[src/rtl/if_pkg.sv]
// Shared types and constants for the MIPS32 IF-stage fetch controller.
package if_pkg;

    typedef enum logic [1:0] {
        S_BOOT,
        S_REQ,
        S_WAIT,
        S_HOLD
    } if_state_e;

    localparam logic [31:0] PC_INCR          = 32'd4;
    localparam logic [31:0] DEFAULT_RESET_PC = 32'h0000_0000;

endpackage

[src/rtl/if_fetch_ctrl.sv]
// IF-stage fetch controller: drives the PC register and runs a single-outstanding imem handshake.
// Optional misaligned-PC trap is enabled by defining IF_MISALIGN_CHECK_EN.
module if_fetch_ctrl
    import if_pkg::*;
#(
    parameter logic [31:0] RESET_PC = DEFAULT_RESET_PC
) (
    input  logic        Clk,
    input  logic        Rst_n,
    input  logic [31:0] PC_IF,
    output logic [31:0] Next_PC_IF,
    output logic        pc_stall,
    input  logic        redirect,
    input  logic [31:0] redirect_pc,
    output logic        imem_req,
    output logic [31:0] imem_addr,
    input  logic        imem_ready,
    input  logic        imem_rvalid,
    input  logic [31:0] imem_rdata,
    output logic [31:0] Instr_IF,
    output logic        instr_valid,
    input  logic        id_stall,
    output logic        fetch_misalign
);

    if_state_e   state_q, state_d;
    logic        kill_q, kill_d;
    logic        instr_valid_q, instr_valid_d;
    logic [31:0] instr_q, instr_d;
    logic        misalign_q, misalign_d;
    logic        pc_misaligned;

`ifdef IF_MISALIGN_CHECK_EN
    assign pc_misaligned = (PC_IF[1:0] != 2'b00);
`else
    // Never set, so misalign_q stays at its reset value of zero.
    assign pc_misaligned = 1'b0;
`endif

    assign imem_addr      = PC_IF;
    assign Instr_IF       = instr_q;
    assign instr_valid    = instr_valid_q;
    assign fetch_misalign = misalign_q;

    always_comb begin
        state_d       = state_q;
        kill_d        = kill_q;
        instr_valid_d = instr_valid_q;
        instr_d       = instr_q;
        misalign_d    = misalign_q;
        imem_req      = 1'b0;
        Next_PC_IF    = redirect ? redirect_pc : PC_IF + PC_INCR;
        pc_stall      = ~redirect;

        if (redirect) begin
            misalign_d = 1'b0;
        end

        case (state_q)
            S_BOOT: begin
                Next_PC_IF = RESET_PC;
                pc_stall   = 1'b0;
                state_d    = S_REQ;
            end
            S_REQ: begin
                if (pc_misaligned) begin
                    if (!redirect) begin
                        misalign_d = 1'b1;
                    end
                end else begin
                    imem_req = 1'b1;
                    // A redirect while the request is accepted leaves a word in flight to discard.
                    if (imem_ready) begin
                        state_d = S_WAIT;
                        kill_d  = redirect;
                    end
                end
            end
            S_WAIT: begin
                if (imem_rvalid) begin
                    if (kill_q || redirect) begin
                        kill_d  = 1'b0;
                        state_d = S_REQ;
                    end else begin
                        instr_d       = imem_rdata;
                        instr_valid_d = 1'b1;
                        state_d       = S_HOLD;
                    end
                end else if (redirect) begin
                    kill_d = 1'b1;
                end
            end
            S_HOLD: begin
                if (redirect || !id_stall) begin
                    pc_stall      = 1'b0;
                    instr_valid_d = 1'b0;
                    state_d       = S_REQ;
                end
            end
            default: begin
                state_d = S_BOOT;
            end
        endcase
    end

    always_ff @(posedge Clk or negedge Rst_n) begin
        if (!Rst_n) begin
            state_q       <= S_BOOT;
            kill_q        <= 1'b0;
            instr_valid_q <= 1'b0;
            instr_q       <= '0;
            misalign_q    <= 1'b0;
        end else begin
            state_q       <= state_d;
            kill_q        <= kill_d;
            instr_valid_q <= instr_valid_d;
            instr_q       <= instr_d;
            misalign_q    <= misalign_d;
        end
    end

endmodule

[config.mk]
export PLATFORM = asap7
export DESIGN_NAME = if_fetch_ctrl
export DESIGN_NICKNAME = d
export VERILOG_FILES = /design/src/rtl/if_pkg.sv /design/src/rtl/if_fetch_ctrl.sv
export SDC_FILE = /design/constraint.sdc
export NUM_CORES = 1
export LEC_CHECK = 0
export BUFFER_PORTS_ARGS = -buffer_cell BUFx2_ASAP7_75t_R
export CAP_MARGIN = 20
export CORE_ASPECT_RATIO = 1.75
export CORE_UTILIZATION = 35
export CORNER = WC
export DETAILED_ROUTE_END_ITERATION = 10
export GPL_TIMING_DRIVEN = 0
export PLACE_DENSITY = 0.67
export SYNTH_ARGS = -nofsm -noshare
export SYNTH_HDL_FRONTEND = slang
export SYNTH_SLANG_ARGS = --single-unit
[constraint.sdc]
# times in ps, capacitances in fF
create_clock -name Clk -period 960 [get_ports Clk]
set_clock_uncertainty 20 [all_clocks]
set_input_delay 192 -clock Clk [delete_from_list [all_inputs] [get_ports Clk]]
set_output_delay 192 -clock Clk [all_outputs]
set_load 2 [all_outputs]
==> results of run 1 <==
-- layer usage --
metal  vias up  track usage
M3         271       0.1923
M4         100      0.05308
M5           0      0.04533
M1        1632            -
M2        2078       0.1429
M6           0            0
M7           -            0
-- power by group --
group	internal [mW]	switching [mW]
Clock	0.0119	0.0113
Combinational	0.0638	0.0590
Sequential	0.0531	0.00452
Total	0.129	0.0748
-- flip-flops by register name, summed over array words and instances (netlist names) --
name	flops
kill_q	1
instr_valid	1
Instr_IF	32
state_q	2
-- area by class of cell --
| cell class | count | area, sq um |
|---|---|---|
| inverters | 43 | 1.895 |
| clock buffers | 7 | 0.7873 |
| multi-input cells | 228 | 23.49 |
| fillers | 743 | 58.95 |
| tie cells | 37 | 1.618 |
| repair buffers | 199 | 14.51 |
| clock inverters | 1 | 0.07290 |
| flip-flops and latches | 36 | 13.65 |
| plain buffers | 62 | 4.709 |
| well taps | 108 | 3.149 |
-- stage by stage --
stage               instance area, sq um  hold slack, ps  utilization
CTS                                63.88           82.26       0.5201
global placement                   63.01           81.92       0.5131
finish                             63.88           82.43       0.5201
detailed placement                 63.01           82.18       0.5131
global route                       63.88           84.15       0.5201
floorplan                          45.36           92.66            -
-- layout by cell type (no fill, tap or decap) --
master | synthesis | routed
INVx3 | 0 | 1
INVx1 | 42 | 42
TIELOx1 | 1 | 1
AND4x2 | 5 | 5
TIEHIx1 | 1 | 36
AND3x1 | 22 | 22
OAI21x1 | 1 | 1
AND2x2 | 47 | 47
XOR2x2 | 13 | 13
NAND2x1 | 15 | 15
OA211x2 | 10 | 10
AND4x1 | 12 | 12
BUFx4f | 1 | 1
AOI221x1 | 1 | 1
INVx2 | 1 | 1
AND3x4 | 1 | 1
BUFx10 | 0 | 1
OA31x2 | 1 | 1
DFFASRHQNx1 | 36 | 36
BUFx6f | 2 | 2
NOR2x1 | 3 | 3
BUFx2 | 59 | 259
BUFx4 | 0 | 5
XNOR2x2 | 8 | 8
OR3x1 | 3 | 3
AO32x1 | 1 | 1
AND5x1 | 2 | 2
AND5x2 | 2 | 2
AO21x1 | 48 | 48
OA21x2 | 31 | 31
AOI21x1 | 2 | 2
-- kinds of logic (layout without fill, tap and decap cells) --
group,count (synthesis),in the layout,synth area share
simple gates,112,112,0.2442
buf+inv,105,312,0.1507
xor+xnor,21,21,0.07685
compound gates,95,95,0.2149
flops,36,36,0.3114
other cells,2,37,0.001996
-- critical path: cells and delay by family --
kind / cells / cell delay [ps]
AO/OA/AOI/OAI: 2 / 79
buffers and inverters: 3 / 91
AND/OR/NAND/NOR: 3 / 204
-- path summary, 6_finish.rpt --
check,from,end,depth (start not counted),slack [ps]
worst max-delay path,PC_IF[10],Next_PC_IF[22],8,179
worst min-delay path,Instr_IF[8]$_DFFE_PN0P_,Instr_IF[8]$_DFFE_PN0P_,2,82
worst max register to register,state_q[1]$_DFFE_PN0P_,Instr_IF[6]$_DFFE_PN0P_,6,529
worst min register to register,Instr_IF[8]$_DFFE_PN0P_,Instr_IF[8]$_DFFE_PN0P_,2,82
max in group asynchronous,Rst_n,Instr_IF[18]$_DFFE_PN0P_,1,734
min in group asynchronous,Rst_n,Instr_IF[13]$_DFFE_PN0P_,1,135
==> results.json, run 1 <==
{
  "finalCritPeriodShare": 0.8130,
  "rows": 54,
  "vias": 4081,
  "cts_buffers": 5,
  "wl_m3_um": 653,
  "syn_to_final_growth_pct": 45.74,
  "die_w_um": 10.46,
  "dp_hpwl_um": 1132,
  "drive_gt1_frac": 0.6330,
  "ys_async_sr_fraction": 1.000,
  "port-buffer-count": 199,
  "slew_viol_final": 0,
  "grt_pass1_wl_um": 2004,
  "netlist.area_leader.share": 0.3114,
  "power_uw": 204.3,
  "ys_ff_latch": 36,
  "antenna_cells": 0,
  "cp_slowest_stage_delay_ps": 81,
  "drt_pass1_iterations": 3,
  "die-height_um": 16.80,
  "syn_area_sq_um": 43.83,
  "pwr_density_cell_nw_per_um2": 3199,
  "rsz0062_at_grt": "false",
  "fmax_mhz": 1281,
  "wl_um": 1296,
  "slew_headroom": 0.2658,
  "hold_path.class": "flop to flop",
  "path_cells": "BUFx2 > AND4x2 > AND5x2 > AOI21x1 > OR3x1 > OA211x2 > BUFx6f > BUFx2",
  "routabilityCongestion": 0.5528,
  "cts.sinks": 36,
  "worstPathMaxFanout": 6,
  "instances_no_fill": 721,
  "fin_ws_ps": 179.5,
  "vias_per_cell": 5.660,
  "ant_nets": 0,
  "dp_cells": 713,
  "leakagePower_nw": 707.2,
  "grt_max_degree": 37,
  "hold_buffers": 0,
  "clk_latency_ps": 79,
  "final_nets": 714,
  "cts_tree": "done",
  "synth.most_common_cell": "BUFx2",
  "pin_count": 202,
  "hold_viol": 0,
  "h-tree-depth": 2,
  "dieArea_sq_um": 175.7,
  "syn_area_per_cell_sq_um": 0.1181,
  "status": "finished, final reports clean",
  "slowest_stage": "AND5x2",
  "critPathLaunchType": "input pin",
  "ys.flop_type": "DFFASRHQNx1",
  "core_sq_um": 122.8,
  "setup_viol": 0,
  "cpMostUsedCell": "BUFx2",
  "yosysSeqAreaShare": 0.3114,
  "ctsRootBufferMaster": "BUFx4",
  "cts_resized": 0,
  "grt_usage": 0.08878,
  "crit_type": "input pin to output port",
  "top_layer": "M5",
  "yosys-top-cells-count": "BUFx2, AO21x1, AND2x2",
  "syn_inst": 371,
  "cts.clk_slew.worst_paths_ps": 32,
  "wl_per_cell_um": 1.798,
  "pre_cts_ws_ps": 181.2,
  "ys_types": 28,
  "max-vdd-ir-drop_uv": 871.2,
  "max_cap_violations": 0,
  "start_util": 0.3568,
  "drt-initial-drc-count": 48,
  "grt-ovfl-total": 0,
  "fin_crit_ps": 780.5,
  "m4_length_um": 165,
  "required_ps": 748,
  "wl_m2_um": 371,
  "synth_area_leaders": "DFFASRHQNx1, BUFx2, AO21x1, AND2x2, OA21x2",
  "drc": 0,
  "yosys_warnings": 1,
  "grt_pass1_vias": 4198,
  "cts_buffer_depth": 2,
  "critPathCaptureType": "output port",
  "postCtsSetupRepairBufs": 0,
  "yosys.area.top_type": "DFFASRHQNx1",
  "arrival_ps": 569,
  "worst_pin_slew_ps": 235.0,
  "tns_ps": 0
}
(Power assumes the default switching activity.)
==> run 2: changes to the inputs <==
ABC_AREA = 1   (was default)
PLACE_DENSITY = 0.65   (was 0.67)
clock period = 735 ps   (was 960 ps; I/O delays follow)
==> results.json, run 2 <==
{
  "pin_count": 202,
  "die_w_um": 11.19,
  "antenna_cells": 0,
  "leakagePower_nw": 737.7,
  "power_uw": 285.4,
  "drive_gt1_frac": 0.4942,
  "finish.utilization": 0.4950,
  "slowest_stage": "NAND2x1",
  "grt_max_degree": 37,
  "yosys-top-cells-count": "INVx1, NAND2x1, BUFx2",
  "worst_pin_slew_ps": 241.8,
  "fin_crit_ps": 627.3,
  "wl_um": 1535,
  "cts_resized": 0,
  "syn_area_per_cell_sq_um": 0.1157,
  "max_cap_violations": 0,
  "yosysSeqAreaShare": 0.2638,
  "hold_path.class": "flop to flop",
  "grt_usage": 0.09252,
  "slew_viol_final": 0,
  "slew_headroom": 0.2445,
  "cts.clk_slew.worst_paths_ps": 30,
  "drc": 0,
  "cts.sinks": 36,
  "rsz0062_at_grt": "false",
  "worstPathMaxFanout": 4,
  "clk_latency_ps": 79,
  "status": "finished, final reports clean",
  "max-vdd-ir-drop_uv": 1423,
  "dp_cells": 798,
  "vias": 4613,
  "instances_no_fill": 806,
  "die-height_um": 18.08,
  "grt_pass1_vias": 4688,
  "largest_reg_flops": 32,
  "grt-ovfl-total": 0,
  "dp_hpwl_um": 1359,
  "setup_viol": 0,
  "drt_pass1_iterations": 4,
  "ys_ff_latch": 36,
  "dieArea_sq_um": 202.3,
  "drt-initial-drc-count": 45,
  "cp_slowest_stage_delay_ps": 50,
  "cts_tree": "done",
  "hold_viol": 0,
  "netlist.area_leader.share": 0.2638,
  "required_ps": 568,
  "synth.most_common_cell": "INVx1",
  "cts_buffers": 5,
  "ys_async_sr_fraction": 1.000,
  "yosys_warnings": 1,
  "syn_to_final_growth_pct": 39.12,
  "cts_buffer_depth": 2,
  "postCtsSetupRepairBufs": 0,
  "yosys.area.top_type": "DFFASRHQNx1",
  "core_sq_um": 145.4,
  "arrival_ps": 460,
  "final_nets": 789,
  "syn_inst": 447,
  "start_util": 0.3558,
  "synth_area_leaders": "DFFASRHQNx1, NAND2x1, AOI21x1, BUFx2, NOR2x1",
  "syn_area_sq_um": 51.73,
  "h-tree-depth": 2,
  "tns_ps": 0,
  "ys_types": 27,
  "wl_per_cell_um": 1.904,
  "layout_commonest_cell": "BUFx2",
  "rows": 59,
  "critPathLaunchType": "input pin",
  "ys.flop_type": "DFFASRHQNx1",
  "vias_per_cell": 5.723,
  "finalCritPeriodShare": 0.8534,
  "hold_buffers": 0,
  "ctsRootBufferMaster": "BUFx4",
  "r2r_slack_ps": 336,
  "cpMostUsedCell": "NAND2x1",
  "crit_type": "input pin to output port",
  "final_cell_mix": "BUFx2, INVx1, NAND2x1, NOR2x1",
  "routabilityCongestion": 0.5682,
  "critPathCaptureType": "output port",
  "pwr_density_cell_nw_per_um2": 3965,
  "grt_pass1_wl_um": 2342,
  "ant_nets": 0,
  "fmax_mhz": 1594,
  "path_cells": "BUFx2 > NAND2x1 > NOR2x1 > NAND2x1 > NOR2x1 > NAND2x1 > AOI21x1 > AOI21x1 > BUFx2",
  "port-buffer-count": 198
}
## run 2: cell types whose count changed after synthesis, sizes merged, moves of 17 or more
cell,before,now
OAI21,1,24
NAND2,15,58
NOR2,3,41
AND4,17,0
AND2,47,2
AOI21,2,36
INV,43,61
## run 2: final timing paths
check	from	to	depth (start not counted)
max reg2reg	state_q[0]$_DFFE_PN0P_	Instr_IF[23]$_DFFE_PN0P_	8
min	kill_q$_DFFE_PN0P_	kill_q$_DFFE_PN0P_	1
max in group asynchronous	Rst_n	Instr_IF[6]$_DFFE_PN0P_	1
max	PC_IF[16]	Next_PC_IF[28]	9
min reg2reg	kill_q$_DFFE_PN0P_	kill_q$_DFFE_PN0P_	1
min in group asynchronous	Rst_n	Instr_IF[9]$_DFFE_PN0P_	1
## run 2: layout make-up
type                       instances  area (sq um)
multi-input combinational        291         30.69
timing repair buffer             198         14.43
fill                             837         73.41
sequential                        36         13.65
tap                              118         3.441
clock buffer                       8        0.8311
buffer                            57         4.607
tie                               37         1.618
inverter                          61         2.697
## run 2: per-stage QoR
stage          setup slack, ps  hold WS [ps]  area [sq um]
5_1_grt                  83.38         73.75         71.97
2_1_floorplan            204.2         65.46         53.26
3_3_place_gp             107.6         70.96         71.14
4_1_cts                  102.1         69.33         71.97
3_5_place_dp             106.7         69.54         71.14
6_report                 107.7         70.08         71.97
## run 2: logic make-up (layout without fill, tap and decap cells)
kind of cell           Yosys count  after routing  synth area share
buffers and inverters          118            324            0.1412
flip-flops                      36             36            0.2638
AO/OA/AOI/OAI                  123            123            0.2576
other                            2             37          0.001691
AND/OR/NAND/NOR                152            152            0.2847
XOR/XNOR                        16             16           0.05101
## run 2: worst max-delay path, delay by kind of cell
kind                   cells  cell delay (ps)
and+or+nand+nor            5              202
buffers and inverters      2               69
AOI/OAI and AO/OA          2               40
## run 2: report_power, final
part | internal [mW] | switching, mW
sequential | 0.0714 | 0.00681
combinational | 0.0856 | 0.0916
clock | 0.0152 | 0.0140
total | 0.172 | 0.112
## run 2: routing by layer
layer,vias to the layer above,routed length [um],track usage
M1,1827,-,-
M2,2387,439,0.1570
M3,321,809,0.2101
M4,78,209,0.04833
M5,0,76,0.03304
M6,0,0,0
M7,-,0,0
==> run 3: changes to the inputs <==
GPL_TIMING_DRIVEN = default   (was 0)
==> results.json, run 3 (synthesized netlist as in run 2, its figures left out) <==
{
  "status": "finished, final reports clean",
  "port-buffer-count": 200,
  "ant_nets": 0,
  "drt_pass1_iterations": 2,
  "final_cell_mix": "BUFx2, INVx1, NAND2x1, NOR2x1",
  "vias_per_cell": 5.868,
  "hold_buffers": 0,
  "switching_power_uw": 108.9,
  "cts_tree": "done",
  "syn_to_final_growth_pct": 31.40,
  "grt_pass1_vias": 4458,
  "critPathLaunchType": "flop",
  "critPathCaptureType": "output port",
  "fmax_mhz": 1478,
  "cts_resized": 0,
  "worst_pin_slew_ps": 229.9,
  "largest_reg_flops": 32,
  "wl_per_cell_um": 1.898,
  "nFillCells": 829,
  "antenna_cells": 0,
  "arrival_ps": 510,
  "pre_cts_ws_ps": 89.24,
  "cts_buffers": 5,
  "slew_viol_final": 0,
  "dp_hpwl_um": 1266,
  "final_nets": 740,
  "grt_max_degree": 37,
  "whs_ps": 73.32,
  "tns_ps": 0,
  "fin_ws_ps": 58.48,
  "regArea_sq_um": 13.65,
  "m4_length_um": 188,
  "hold_path.class": "flop to flop",
  "pwr_density_cell_nw_per_um2": 4061,
  "p_clk_frac": 0.102,
  "max-vdd-ir-drop_uv": 1441,
  "hold_viol": 0,
  "rows": 59,
  "die-height_um": 18.08,
  "core_sq_um": 145.4,
  "postCtsSetupRepairBufs": 0,
  "ctsRootBufferMaster": "BUFx4",
  "cts_buffer_depth": 2,
  "leakagePower_nw": 666.3,
  "start_util": 0.3558,
  "cts.sinks": 36,
  "clk_latency_ps": 79,
  "cts.clk_slew.worst_paths_ps": 31,
  "routabilityCongestion": 0.5886,
  "p_sw_frac": 0.3944,
  "dieArea_sq_um": 202.3,
  "drc": 0,
  "layout_commonest_cell": "BUFx2",
  "p_int_uw": 166.5,
  "crit_type": "flop to output port",
  "drt-initial-drc-count": 91,
  "pin_count": 202,
  "grt_usage": 0.08574,
  "rsz0062_at_grt": "false",
  "wl_um": 1435,
  "wl_m2_um": 432,
  "setup_viol": 0,
  "pwr-share-comb": 0.611,
  "vias": 4436,
  "h-tree-depth": 2,
  "required_ps": 568,
  "finalCritPeriodShare": 0.9204,
  "slew_headroom": 0.2817,
  "fin_crit_ps": 676.5,
  "worstPathMaxFanout": 14,
  "max_cap_violations": 0,
  "seqPwrFrac": 0.287,
  "multi_input_area_sq_um": 30.69,
  "wl_m3_um": 725,
  "grt-ovfl-total": 0,
  "die_w_um": 11.19,
  "drive_gt1_frac": 0.4561,
  "grt_pass1_wl_um": 2181
}
-- run 3: cell type report --
type / instances / area share
Inverter: 61 / 0.03990
Tap cell: 118 / 0.05062
Tie cell: 37 / 0.02381
Clock buffer: 7 / 0.01158
Multi-Input combinational cell: 291 / 0.4515
Sequential cell: 36 / 0.2008
Timing Repair Buffer: 206 / 0.2218
-- run 3: worst paths after layout --
path	start	end	slack (ps)	depth (start not counted)
max	state_q[0]$_DFFE_PN0P_	Next_PC_IF[9]	58	6
min	kill_q$_DFFE_PN0P_	kill_q$_DFFE_PN0P_	73	1
max reg2reg	state_q[0]$_DFFE_PN0P_	Instr_IF[11]$_DFFE_PN0P_	230	6
min reg2reg	kill_q$_DFFE_PN0P_	kill_q$_DFFE_PN0P_	73	1
max in group asynchronous	Rst_n	kill_q$_DFFE_PN0P_	554	1
min in group asynchronous	Rst_n	Instr_IF[12]$_DFFE_PN0P_	91	1
-- run 3: stage by stage --
step | utilization | power (mW) | area, sq um | std cells
floorplan | - | 0.1970 | 53.26 | 482
CTS | 0.4676 | 0.2792 | 67.97 | 756
global placement | 0.4621 | 0.2497 | 67.18 | 749
global route | 0.4676 | 0.2887 | 67.97 | 756
detailed placement | 0.4621 | 0.2510 | 67.18 | 749
finish | 0.4676 | 0.2760 | 67.97 | 756
-- run 3: power groups by stage --
stage	Sequential (mW)	Combinational, mW	Clock [mW]
finish	0.0792	0.169	0.0280
global route	0.0804	0.178	0.0306
floorplan	0.0788	0.118	0
global placement	0.0803	0.169	0
CTS	0.0794	0.171	0.0288
detailed placement	0.0805	0.170	0
-- run 3: worst max-delay path, cell delays in order (launching register included) --
cell and delay [ps]:
DFFASRHQNx1 139, AND2x2 57, INVx2 39, BUFx3 72
OA21x2 46, OA21x2 31, BUFx2 33
-- run 3: layer usage --
metal	GRT usage	up-vias	part of all wire
M1	-	1729	-
M6	0	0	0
M3	0.1874	305	0.51
M4	0.04470	77	0.13
M7	0	-	0
M5	0.03709	0	0.061
M2	0.1485	2325	0.30
